### config.mk
export PLATFORM = asap7
export DESIGN_NAME = mux_truth_sweeper
export DESIGN_NICKNAME = d
export VERILOG_FILES = /design/src/rtl/mux_truth_sweeper.sv
export SDC_FILE = /design/constraint.sdc
export NUM_CORES = 1
export LEC_CHECK = 0
export ABC_AREA = 1
export BUFFER_PORTS_ARGS = -buffer_cell BUFx2_ASAP7_75t_R
export CAP_MARGIN = 40
export CORE_MARGIN = 1
export CORE_UTILIZATION = 50
export CORNER = BC
export DETAILED_ROUTE_END_ITERATION = 10
export PLACE_DENSITY = 0.72
export SKIP_CTS_REPAIR_TIMING = 1
export SLEW_MARGIN = 25
export SYNTH_ARGS = -nofsm -noshare
export SYNTH_HDL_FRONTEND = slang
export SYNTH_SLANG_ARGS = --single-unit
### constraint.sdc
# times in ps, capacitances in fF
create_clock -name clk -period 492 [get_ports clk]
set_input_delay 24.6 -clock clk [delete_from_list [all_inputs] [get_ports clk]]
set_output_delay 24.6 -clock clk [all_outputs]
set_load 1 [all_outputs]
### src/rtl/mux_truth_sweeper.sv
// Self-test sequencer for a 16:1 truth-table mux: sweeps sel 0..15, captures F
// into a truth table and compares it against a mask latched at start.
module mux_truth_sweeper #(
   parameter int unsigned SETTLE = 1
) (
   input  logic        clk,
   input  logic        rst,
   input  logic        start,
   input  logic        abort,
   input  logic [15:0] expected,
   input  logic        mux_f,
   output logic [3:0]  sel,
   output logic        mux_e,
   output logic        busy,
   output logic        done,
   output logic [15:0] truth_table,
   output logic        match,
   output logic [4:0]  mismatch_cnt
);

   typedef enum logic [1:0] {
      S_IDLE  = 2'd0,
      S_SWEEP = 2'd1,
      S_DONE  = 2'd2
   } state_t;

   localparam logic [3:0] SETTLE_LAST = 4'(SETTLE - 1);

   state_t      r_state;
   state_t      w_state_nxt;
   logic [3:0]  r_index;
   logic [3:0]  w_index_nxt;
   logic [3:0]  r_settle;
   logic [3:0]  w_settle_nxt;
   logic [15:0] r_exp;
   logic [15:0] w_exp_nxt;
   logic [15:0] r_tt;
   logic [15:0] w_tt_nxt;
   logic [4:0]  r_cnt;
   logic [4:0]  w_cnt_nxt;
   logic        r_match;
   logic        w_match_nxt;
   logic [3:0]  r_sel;
   logic [3:0]  w_sel_nxt;
   logic        r_mux_e;
   logic        w_mux_e_nxt;
   logic        r_busy;
   logic        w_busy_nxt;
   logic        r_done;
   logic        w_done_nxt;
   logic        w_slot_end;
   logic        w_last;
   logic        w_bit_diff;
   logic [4:0]  w_cnt_sum;

   // One when the sampled F disagrees with the expected bit for this minterm.
   function automatic logic f_bit_differs(input logic f, input logic [15:0] mask,
                                          input logic [3:0] idx);
      return f ^ mask[idx];
   endfunction

   assign w_slot_end = (r_settle == SETTLE_LAST);
   assign w_last     = (r_index == 4'd15);
   assign w_bit_diff = f_bit_differs(mux_f, r_exp, r_index);
   assign w_cnt_sum  = r_cnt + {4'd0, w_bit_diff};

   // State register.
   always_ff @(posedge clk or posedge rst) begin
      if (rst) begin
         r_state <= S_IDLE;
      end else begin
         r_state <= w_state_nxt;
      end
   end

   // Next-state logic; abort outranks the final sample.
   always_comb begin
      w_state_nxt = r_state;
      case (r_state)
         S_IDLE: begin
            if (start) begin
               w_state_nxt = S_SWEEP;
            end else begin
               w_state_nxt = S_IDLE;
            end
         end
         S_SWEEP: begin
            if (abort) begin
               w_state_nxt = S_IDLE;
            end else if (w_slot_end && w_last) begin
               w_state_nxt = S_DONE;
            end else begin
               w_state_nxt = S_SWEEP;
            end
         end
         S_DONE:  w_state_nxt = S_IDLE;
         default: w_state_nxt = S_IDLE;
      endcase
   end

   // Sweep datapath: index/settle counters, capture and mismatch accounting.
   always_comb begin
      w_index_nxt  = r_index;
      w_settle_nxt = r_settle;
      w_exp_nxt    = r_exp;
      w_tt_nxt     = r_tt;
      w_cnt_nxt    = r_cnt;
      w_match_nxt  = r_match;
      case (r_state)
         S_IDLE: begin
            if (start) begin
               w_exp_nxt    = expected;
               w_tt_nxt     = 16'd0;
               w_cnt_nxt    = 5'd0;
               w_match_nxt  = 1'b0;
               w_index_nxt  = 4'd0;
               w_settle_nxt = 4'd0;
            end else begin
               w_exp_nxt    = r_exp;
            end
         end
         S_SWEEP: begin
            if (abort) begin
               w_match_nxt = 1'b0;
            end else if (w_slot_end) begin
               w_tt_nxt[r_index] = mux_f;
               w_cnt_nxt         = w_cnt_sum;
               w_settle_nxt      = 4'd0;
               if (w_last) begin
                  w_match_nxt = (w_cnt_sum == 5'd0);
               end else begin
                  w_index_nxt = r_index + 4'd1;
               end
            end else begin
               w_settle_nxt = r_settle + 4'd1;
            end
         end
         S_DONE:  w_match_nxt = r_match;
         default: w_match_nxt = r_match;
      endcase
   end

   // Datapath registers.
   always_ff @(posedge clk or posedge rst) begin
      if (rst) begin
         r_index  <= 4'd0;
         r_settle <= 4'd0;
         r_exp    <= 16'd0;
         r_tt     <= 16'd0;
         r_cnt    <= 5'd0;
         r_match  <= 1'b0;
      end else begin
         r_index  <= w_index_nxt;
         r_settle <= w_settle_nxt;
         r_exp    <= w_exp_nxt;
         r_tt     <= w_tt_nxt;
         r_cnt    <= w_cnt_nxt;
         r_match  <= w_match_nxt;
      end
   end

   // Mux-facing outputs derived from the upcoming state so they register cleanly.
   always_comb begin
      w_sel_nxt   = 4'd0;
      w_mux_e_nxt = 1'b1;
      w_busy_nxt  = 1'b0;
      w_done_nxt  = 1'b0;
      case (w_state_nxt)
         S_IDLE: begin
            w_sel_nxt   = 4'd0;
            w_mux_e_nxt = 1'b1;
         end
         S_SWEEP: begin
            w_sel_nxt   = w_index_nxt;
            w_mux_e_nxt = 1'b0;
            w_busy_nxt  = 1'b1;
         end
         S_DONE: begin
            w_done_nxt  = 1'b1;
         end
         default: begin
            w_sel_nxt   = 4'd0;
            w_mux_e_nxt = 1'b1;
         end
      endcase
   end

   // Output registers.
   always_ff @(posedge clk or posedge rst) begin
      if (rst) begin
         r_sel   <= 4'd0;
         r_mux_e <= 1'b1;
         r_busy  <= 1'b0;
         r_done  <= 1'b0;
      end else begin
         r_sel   <= w_sel_nxt;
         r_mux_e <= w_mux_e_nxt;
         r_busy  <= w_busy_nxt;
         r_done  <= w_done_nxt;
      end
   end

   assign sel          = r_sel;
   assign mux_e        = r_mux_e;
   assign busy         = r_busy;
   assign done         = r_done;
   assign truth_table  = r_tt;
   assign match        = r_match;
   assign mismatch_cnt = r_cnt;

endmodule
==> results of run 1 <==
[Yosys cell counts, types with 7 or more instances]
master and n:
NAND2x1 28, DFFASRHQNx1 53, AND3x1 8, AO32x1 21
INVx2 9, AND2x2 13, NOR2x1 43, OAI21x1 19
NOR2x2 7, INVx1 62, BUFx2 8, AO21x1 38
AOI21x1 15
[power by group]
group	internal [mW]	switching (mW)	total, mW
Sequential	0.143	0.0355	0.178
Clock	0.0433	0.0531	0.0963
Combinational	0.0916	0.137	0.229
[worst register-to-register path: cells and delay by family (launching register included)]
| kind | cells | stage delay (ps) |
|---|---|---|
| buffers and inverters | 2 | 51 |
| AOI/OAI and AO/OA | 4 | 44 |
| and+or+nand+nor | 5 | 85 |
| xor gates and xnor gates | 1 | 22 |
| DFF | 1 | 92 |
[sequential cells by signal (all words and copies together) (netlist names)]
register / count
mux_e: 1
r_state: 1
r_settle: 4
sel: 4
truth_table: 16
r_index: 4
done: 1
mismatch_cnt: 5
r_exp: 16
match: 1
[cells in the final DEF, fill, tap and decap left out, types with 3 or more instances in the layout]
cell type,instances
NAND2x2,3
TIEHIx1,53
AND3x1,8
INVx2,9
XOR2x2,3
NOR2x1,43
AOI21x1,15
BUFx3,3
BUFx2,82
AO32x1,21
AO21x1,38
NAND2x1,28
OAI21x1,19
DFFASRHQNx1,53
NOR2x2,7
AND2x2,13
INVx1,62
[kinds of logic (layout without fill, tap and decap cells)]
logic type / after synthesis / in the layout / synth area share
flip-flops: 53 / 53 / 0.430
other: 1 / 53 / 0.000936
AO/OA/AOI/OAI: 97 / 97 / 0.220
buffers and inverters: 87 / 162 / 0.104
XOR/XNOR: 4 / 4 / 0.0140
AND/OR/NAND/NOR: 109 / 109 / 0.232
[cell type report]
class                   count  area, µm²  share of cell area
flip-flops and latches     53       20.1               0.355
tie cells                  53       2.32              0.0410
inverters                  72       3.31              0.0585
clock buffers               7      0.831              0.0147
repair buffers             82       6.17               0.109
well taps                  70       2.04              0.0361
clock inverters             1     0.0875             0.00155
multi-input cells         210       21.8               0.384
[stage by stage]
step / area, µm² / util / std cells
after floorplan: 49.0 / - / 403
after global placement: 53.3 / 0.587 / 510
after detailed placement: 53.6 / 0.591 / 512
after CTS: 54.6 / 0.601 / 520
after global routing: 56.6 / 0.623 / 548
final: 56.6 / 0.623 / 548
[path summary, 6_finish.rpt]
check	start	end	slack [ps]	cells after the start
max in group asynchronous	rst	mux_e	405	5
max reg2reg	r_index[0]	match	184	12
min reg2reg	truth_table[11]	truth_table[11]	46	2
min in group asynchronous	rst	truth_table[1]	4	3
min	expected[2]	r_exp[2]	3	3
max	r_index[0]	match	184	12
[metal layers]
| metal | vias to the layer above | GRT usage | routed length (µm) |
|---|---|---|---|
| M7 | - | 0 | 0 |
| M6 | 0 | 0 | 0 |
| M5 | 0 | 0.0202 | 27 |
| M4 | 34 | 0.0263 | 82 |
| M3 | 167 | 0.164 | 435 |
| M2 | 1823 | 0.174 | 309 |
| M1 | 1319 | - | - |
==> flow_summary.json, run 1 <==
{
  "crit_top_cell": "OAI21x1",
  "placement.setup.worst_slack_ps": 194,
  "nets": 498,
  "wire_per_inst_um": 1.56,
  "io_buffers": 49,
  "cts_max_level": 2,
  "core-area_um2": 90.8,
  "path_cells": "BUFx3 > NOR2x2 > INVx1 > AOI21x1 > OAI21x1 > NAND2x2 > OAI21x1 > NAND3x2 > NOR3x2 > NAND2x2 > XOR2x2 > OAI21x1",
  "vias": 3343,
  "cp_max_fo": 11,
  "drc": 0,
  "setup_ws_ps": 184,
  "ys_ff_latch": 53,
  "grt-ovfl-total": 0,
  "synth_top_area_cell": "DFFASRHQNx1",
  "drt_iter0_markers": 116,
  "cts-buffers-inserted": 5,
  "synth_top_area_share": 0.430,
  "area_delta_synth_final_pct": 21.1,
  "yosysWarningCount": 1,
  "leakage_nw": 26.7,
  "worstSetupEndpointType": "flop",
  "cp.arrival_ps": 338,
  "cts_max_path_buffers": 2,
  "finalHoldViolCount": 0,
  "cts_tree": "built",
  "path_delay_family": "flip-flops",
  "synthesis.instances": 351,
  "yosys_most_used_dff": "DFFASRHQNx1",
  "syn_area_um2": 46.7,
  "clock.fmax_mhz": 3250,
  "hpwlAfterDp_um": 662,
  "clock-sinks": 53,
  "via_per_inst": 6.10,
  "ios": 50,
  "grt_pass1_vias": 3027,
  "ys_types": 31,
  "slew_violations": 0,
  "synth-async-reset-ratio": 1.00,
  "ir_worst_vdd_v": 0.00242,
  "dr.pass1.iters": 4,
  "finalSetupViolCount": 0,
  "clk_pin_slew_ps": 35,
  "drive_gt1_frac": 0.272,
  "initial_core_util": 0.515,
  "critPathSlowestCell": "DFFASRHQNx1",
  "clock_latency_ps": 44,
  "wirelength_um": 854,
  "fin_worst_hold_slack_ps": 2.98,
  "track_usage": 0.0791,
  "power.total_uw": 503,
  "die-width_um": 11.7,
  "nFillCells": 514,
  "rsz0062_at_grt": "no",
  "critical_path_buf_inv_count": 2,
  "tightest_slew_ps": 136,
  "start_kind": "flop",
  "grt_max_degree": 35,
  "relSlewSlack": 0.574,
  "ant_nets": 0,
  "synth_area_leaders": "DFFASRHQNx1 (43%), NOR2x1 (8.0%), AO21x1 (7.1%), INVx1 (5.8%), AO32x1 (5.2%)",
  "final.setup.tns_ps": 0,
  "gp_congestion": 0.577,
  "syn_avg_cell_area_um2": 0.133,
  "dieArea_um2": 136,
  "finClkSkew_ps": 5.43,
  "root_buffer": "BUFx2",
  "die_h_um": 11.7,
  "p_per_area_nw_per_um2": 8890,
  "worstSetupPathType": "flop to flop",
  "hold_path.class": "input pin to flop",
  "status": "complete, no violations",
  "cp_slowest_stage_delay_ps": 92,
  "rows": 35,
  "required_ps": 522,
  "grt_pass1_wl_mm": 1.41,
  "diodes": 0,
  "timing.final.crit_share": 0.626,
  "cap_violations": 0,
  "min_period_ps": 308,
  "yosysSeqAreaShare": 0.430
}
No activity file was read; power rests on OpenSTA's default activity.
==> run 2, diff against run 1 <==
--- a/config.mk
+++ b/config.mk
@@ -5,14 +5,14 @@
 export SDC_FILE = /design/constraint.sdc
 export NUM_CORES = 1
 export LEC_CHECK = 0
-export ABC_AREA = 1
+export ABC_AREA = 0
 export BUFFER_PORTS_ARGS = -buffer_cell BUFx2_ASAP7_75t_R
 export CAP_MARGIN = 40
 export CORE_MARGIN = 1
 export CORE_UTILIZATION = 50
 export CORNER = BC
 export DETAILED_ROUTE_END_ITERATION = 10
-export PLACE_DENSITY = 0.72
+export PLACE_DENSITY = 0.73
 export SKIP_CTS_REPAIR_TIMING = 1
 export SLEW_MARGIN = 25
 export SYNTH_ARGS = -nofsm -noshare
==> constraint.sdc (replaced) <==
# times in ps, capacitances in fF
create_clock -name clk -period 300 [get_ports clk]
set_input_delay 15 -clock clk [delete_from_list [all_inputs] [get_ports clk]]
set_output_delay 15 -clock clk [all_outputs]
set_load 1 [all_outputs]
==> run 2 against run 1 <==
Compared with the run above: routed wire length down 9.7%; worst setup slack worse by 130 ps; sequential power grew 57%; core utilization increased by 1.4 points; largest cell class is now registers; fmax rose by 24%; via count down 7.9%; final cell count decreased by 8.8%; design area is 8.5% lower.
==> flow_summary.json, run 2 <==
{
  "cts_tree": "built",
  "ir_worst_vdd_v": 0.00363,
  "m2Wirelength_um": 271,
  "finalSetupViolCount": 0,
  "worstSetupPathType": "flop to flop",
  "wirelength_um": 771,
  "reg2reg_from": "r_index[2]",
  "diodes": 0,
  "die_h_um": 11.2,
  "grt_pass1_wl_mm": 1.26,
  "finClkSkew_ps": 4.38,
  "grt_max_degree": 36,
  "status": "complete, no violations",
  "synth_top_area_cell": "DFFASRHQNx1",
  "final_cell_mix": "BUFx2 (83), DFFASRHQNx1 (53), TIEHIx1 (53)",
  "final_common_cell": "BUFx2",
  "synthAdderAreaFrac": 0,
  "final_util": 0.637,
  "dieArea_um2": 125,
  "synth_xor_area_frac": 0.00381,
  "setup_ws_ps": 52.4,
  "final_area_um2": 51.8,
  "via_per_inst": 6.16,
  "ys_top_cells_by_count": "DFFASRHQNx1 (53), INVx1 (49), AO21x1 (40)",
  "ant_nets": 0,
  "cts-buffers-inserted": 5,
  "initial_core_util": 0.517,
  "wl_m3_um": 399,
  "synth_top_area_share": 0.477,
  "hold_path.class": "input pin to flop",
  "power.total_uw": 670,
  "hpwlAfterDp_um": 582,
  "start_kind": "flop",
  "finalNonFillerCells": 500,
  "yosys.area_share.simple": 0.185,
  "drive_gt1_frac": 0.348,
  "p_per_area_nw_per_um2": 12900,
  "timing.final.crit_share": 0.825,
  "gp_congestion": 0.527,
  "grt-ovfl-total": 0,
  "fin_worst_hold_slack_ps": 5.05,
  "drt_iter0_markers": 69,
  "top_layer_used": "M5",
  "ys_types": 29,
  "vias": 3080,
  "area_delta_synth_final_pct": 23.0,
  "synth.most_common_cell": "DFFASRHQNx1",
  "leakage_nw": 24.8,
  "yosysSeqAreaShare": 0.477,
  "dpl.cell_count": 464,
  "synth-async-reset-ratio": 1.00,
  "die-width_um": 11.2,
  "finalHoldViolCount": 0,
  "core-area_um2": 81.3,
  "wl_m4_um": 72,
  "drc": 0,
  "cp-startpoint": "r_index[2]",
  "relSlewSlack": 0.629,
  "syn_avg_cell_area_um2": 0.137,
  "clk_pin_slew_ps": 35,
  "yosysWarningCount": 1,
  "cts_max_path_buffers": 2,
  "synth_comb_area_leader": "compound AO/OA/AOI/OAI gates",
  "tightest_slew_ps": 119,
  "ys_ff_latch": 53,
  "nets": 454,
  "cts_max_level": 2,
  "worstSetupEndpointType": "flop",
  "syn_area_um2": 42.1,
  "cp_max_fo": 9,
  "min_from": "expected[7]",
  "slew_violations": 0,
  "yosys_most_used_dff": "DFFASRHQNx1",
  "r2r_setup_slack_ps": 52,
  "placement.setup.worst_slack_ps": 59.9,
  "clock-sinks": 53,
  "final.setup.tns_ps": 0,
  "required_ps": 329,
  "dr.pass1.iters": 4,
  "place_area_um2": 49.0,
  "synth_compound_area_frac": 0.252,
  "rows": 33,
  "root_buffer": "BUFx2",
  "cap_violations": 0,
  "min_period_ps": 248,
  "synth_area_leaders": "DFFASRHQNx1 (48%), AO21x1 (8.3%), OA21x2 (5.3%), AOI21x1 (5.3%), INVx1 (5.1%)",
  "track_usage": 0.0764,
  "clock_latency_ps": 43,
  "synthesis.instances": 308,
  "grt_pass1_vias": 2712,
  "rsz0062_at_grt": "no",
  "io_buffers": 49,
  "cp.arrival_ps": 276,
  "wire_per_inst_um": 1.54,
  "ios": 50,
  "clock.fmax_mhz": 4040
}
-- run 2: final timing paths --
path,end,depth (start not counted)
min in group asynchronous,truth_table[9],3
max reg2reg,mismatch_cnt[3],7
min reg2reg,mismatch_cnt[3],1
max,mismatch_cnt[3],7
max in group asynchronous,mux_e,4
min,r_exp[7],4
-- run 2: kinds of logic after synthesis --
family | after synthesis
AO/OA/AOI/OAI | 102
AND/OR/NAND/NOR | 86
buffers and inverters | 65
flip-flops | 53
XOR/XNOR | 1
other | 1
-- run 2: critical path: stages, from the launching register on --
cell	delay, ps
DFFASRHQNx1	69
INVx2	16
OA211x2	29
OA33x2	32
AND3x2	19
OR5x1	38
OR3x1	25
OAI21x1	6
-- run 2: per-layer routing --
layer	vias to the layer above	global-route usage
M1	1220	-
M2	1659	0.169
M3	170	0.158
M4	31	0.0266
M5	0	0.0206
M6	0	0
M7	-	0
-- run 2: cell type report --
cell class | instances | area [µm²]
sequential | 53 | 20.1
tap | 66 | 1.92
tie | 53 | 2.32
fill | 462 | 29.5
clock inverter | 1 | 0.0729
multi-input combinational | 189 | 18.5
inverter | 50 | 2.20
timing repair buffer | 81 | 6.02
clock buffer | 7 | 0.612
-- run 2: power breakdown --
part           switching [mW]  total (mW)  internal, mW
clock                  0.0825       0.127        0.0441
combinational           0.140       0.264         0.124
sequential             0.0400       0.280         0.240
total                   0.263       0.670         0.408
==> run 3, diff against run 2 <==
==> constraint.sdc (replaced) <==
# times in ps, capacitances in fF
create_clock -name clk -period 240 [get_ports clk]
set_input_delay 12 -clock clk [delete_from_list [all_inputs] [get_ports clk]]
set_output_delay 12 -clock clk [all_outputs]
set_load 1 [all_outputs]
==> run 3 against run 2 <==
Compared with the run above: sequential power increased by 23%; global-route usage increased by 0.30 points; clock power increased by 24%; non-clock buffer count increased by 13; design area increased by 2.2%; flip-flop and latch count unchanged; register-to-register slack got worse by 52 ps; routed wire length increased by 5.2%; largest cell class unchanged; largest power group is now combinational cells; highest routed layer unchanged.
==> flow_summary.json, run 3 (same netlist as run 2, synthesis figures left out) <==
{
  "cp.arrival_ps": 267,
  "clk_pin_slew_ps": 35,
  "ir_worst_vdd_v": 0.00419,
  "cts_max_level": 2,
  "finalHoldViolCount": 0,
  "clock.fmax_mhz": 4180,
  "final_common_cell": "BUFx2",
  "r2r_setup_slack_ps": 0.7,
  "drt_iter0_markers": 86,
  "wire_per_inst_um": 1.58,
  "min_period_ps": 239,
  "finClkSkew_ps": 5.50,
  "seqPwrFrac": 0.402,
  "rows": 33,
  "nFillCells": 462,
  "grt-ovfl-total": 0,
  "cts_max_path_buffers": 2,
  "grt_pass1_vias": 2877,
  "diodes": 0,
  "grt_max_degree": 25,
  "tightest_slew_ps": 114,
  "worstSetupPathType": "flop to flop",
  "reg2reg_from": "r_index[1]",
  "cts-buffers-inserted": 5,
  "drc": 0,
  "status": "complete, no violations",
  "pwr-share-comb": 0.412,
  "wirelength_um": 811,
  "p_clk_frac": 0.185,
  "ios": 50,
  "r2r_end": "mismatch_cnt[3]",
  "ant_nets": 0,
  "slew_violations": 0,
  "rsz0062_at_grt": "yes",
  "timing.final.crit_share": 0.997,
  "die-width_um": 11.2,
  "initial_core_util": 0.517,
  "core-area_um2": 81.3,
  "finalSetupViolCount": 0,
  "relSlewSlack": 0.643,
  "intPower_uw": 522,
  "power.total_uw": 855,
  "hold_path.class": "input pin to asynchronous set/reset pin",
  "cp_max_fo": 5,
  "cap_violations": 0,
  "die_h_um": 11.2,
  "final.setup.tns_ps": 0,
  "track_usage": 0.0794,
  "leakage_nw": 26.4,
  "p_per_area_nw_per_um2": 16200,
  "area_delta_synth_final_pct": 25.7,
  "gp_congestion": 0.546,
  "swShare": 0.389,
  "drive_gt1_frac": 0.367,
  "io_buffers": 49,
  "start_kind": "flop",
  "vias": 3168,
  "nets": 467,
  "hpwlAfterDp_um": 615,
  "dieArea_um2": 125,
  "clock_latency_ps": 44,
  "root_buffer": "BUFx2",
  "p_switching_uw": 333,
  "cts_tree": "built",
  "grt_pass1_wl_mm": 1.30,
  "required_ps": 268,
  "worstSetupEndpointType": "flop",
  "via_per_inst": 6.18,
  "clock-sinks": 53,
  "dr.pass1.iters": 4,
  "r2r_cells": 8,
  "final_cell_mix": "BUFx2 (83), DFFASRHQNx1 (53), TIEHIx1 (53)"
}
==> run 3: how the worst max path moves through the flow <==
stage | start | endpoint | slack (ps) | cells past startpoint
after global routing | r_index[1] | mismatch_cnt[3] | -5 | 8
final | r_index[1] | mismatch_cnt[3] | 0.7 | 8
after detailed placement | r_index[1] | mismatch_cnt[3] | 5 | 8
after global placement | r_index[1] | mismatch_cnt[3] | 9 | 8
after floorplan | r_index[1] | mismatch_cnt[3] | 7 | 8
after CTS | r_index[1] | mismatch_cnt[3] | -2 | 8
==> run 3: per-layer routing <==
layer	global-route usage	vias to the layer above	wire length [µm]	share of wire
M1	-	1246	-	-
M3	0.173	165	428	0.53
M7	0	-	0	0
M5	0.0179	0	22	0.027
M4	0.0237	32	66	0.081
M6	0	0	0	0
M2	0.171	1725	294	0.36
==> run 3: power by group through the flow <==
stage	sequential, mW	combinational (mW)	clock (mW)
floorplan	0.347	0.287	0
global placement	0.350	0.337	0
detailed placement	0.351	0.340	0
global route	0.347	0.369	0.169
finish	0.344	0.353	0.158
CTS	0.344	0.341	0.163
==> run 3: critical path: stages, from the launching register on <==
cell         delay (ps)
DFFASRHQNx1          57
BUFx6f               19
NAND2x1               6
OA211x2              27
OA33x2               31
AND3x2               20
OR5x1                32
OR3x1                25
OAI21x1               6
==> run 3: cell type report <==
class / instances / area (µm²) / share of cell area
multi-input combinational: 189 / 18.5 / 0.350
sequential: 53 / 20.1 / 0.380
tap: 66 / 1.92 / 0.0364
clock buffer: 7 / 0.612 / 0.0116
timing repair buffer: 94 / 7.16 / 0.135
clock inverter: 1 / 0.0729 / 0.00138
inverter: 50 / 2.20 / 0.0416
tie: 53 / 2.32 / 0.0438
==> run 3: through the flow <==
stage               setup slack [ps]  std cells  utilization  hold WS [ps]  cell area, µm²
finish                         0.677        513        0.651          1.49            52.9
global route                   -5.45        513        0.651         0.419            52.9
CTS                            -2.19        483        0.623         -21.2            50.7
detailed placement              5.01        475        0.615          28.4            50.0
global placement                8.77        475        0.615          28.3            50.0
floorplan                       6.87        360            -          16.9            44.4
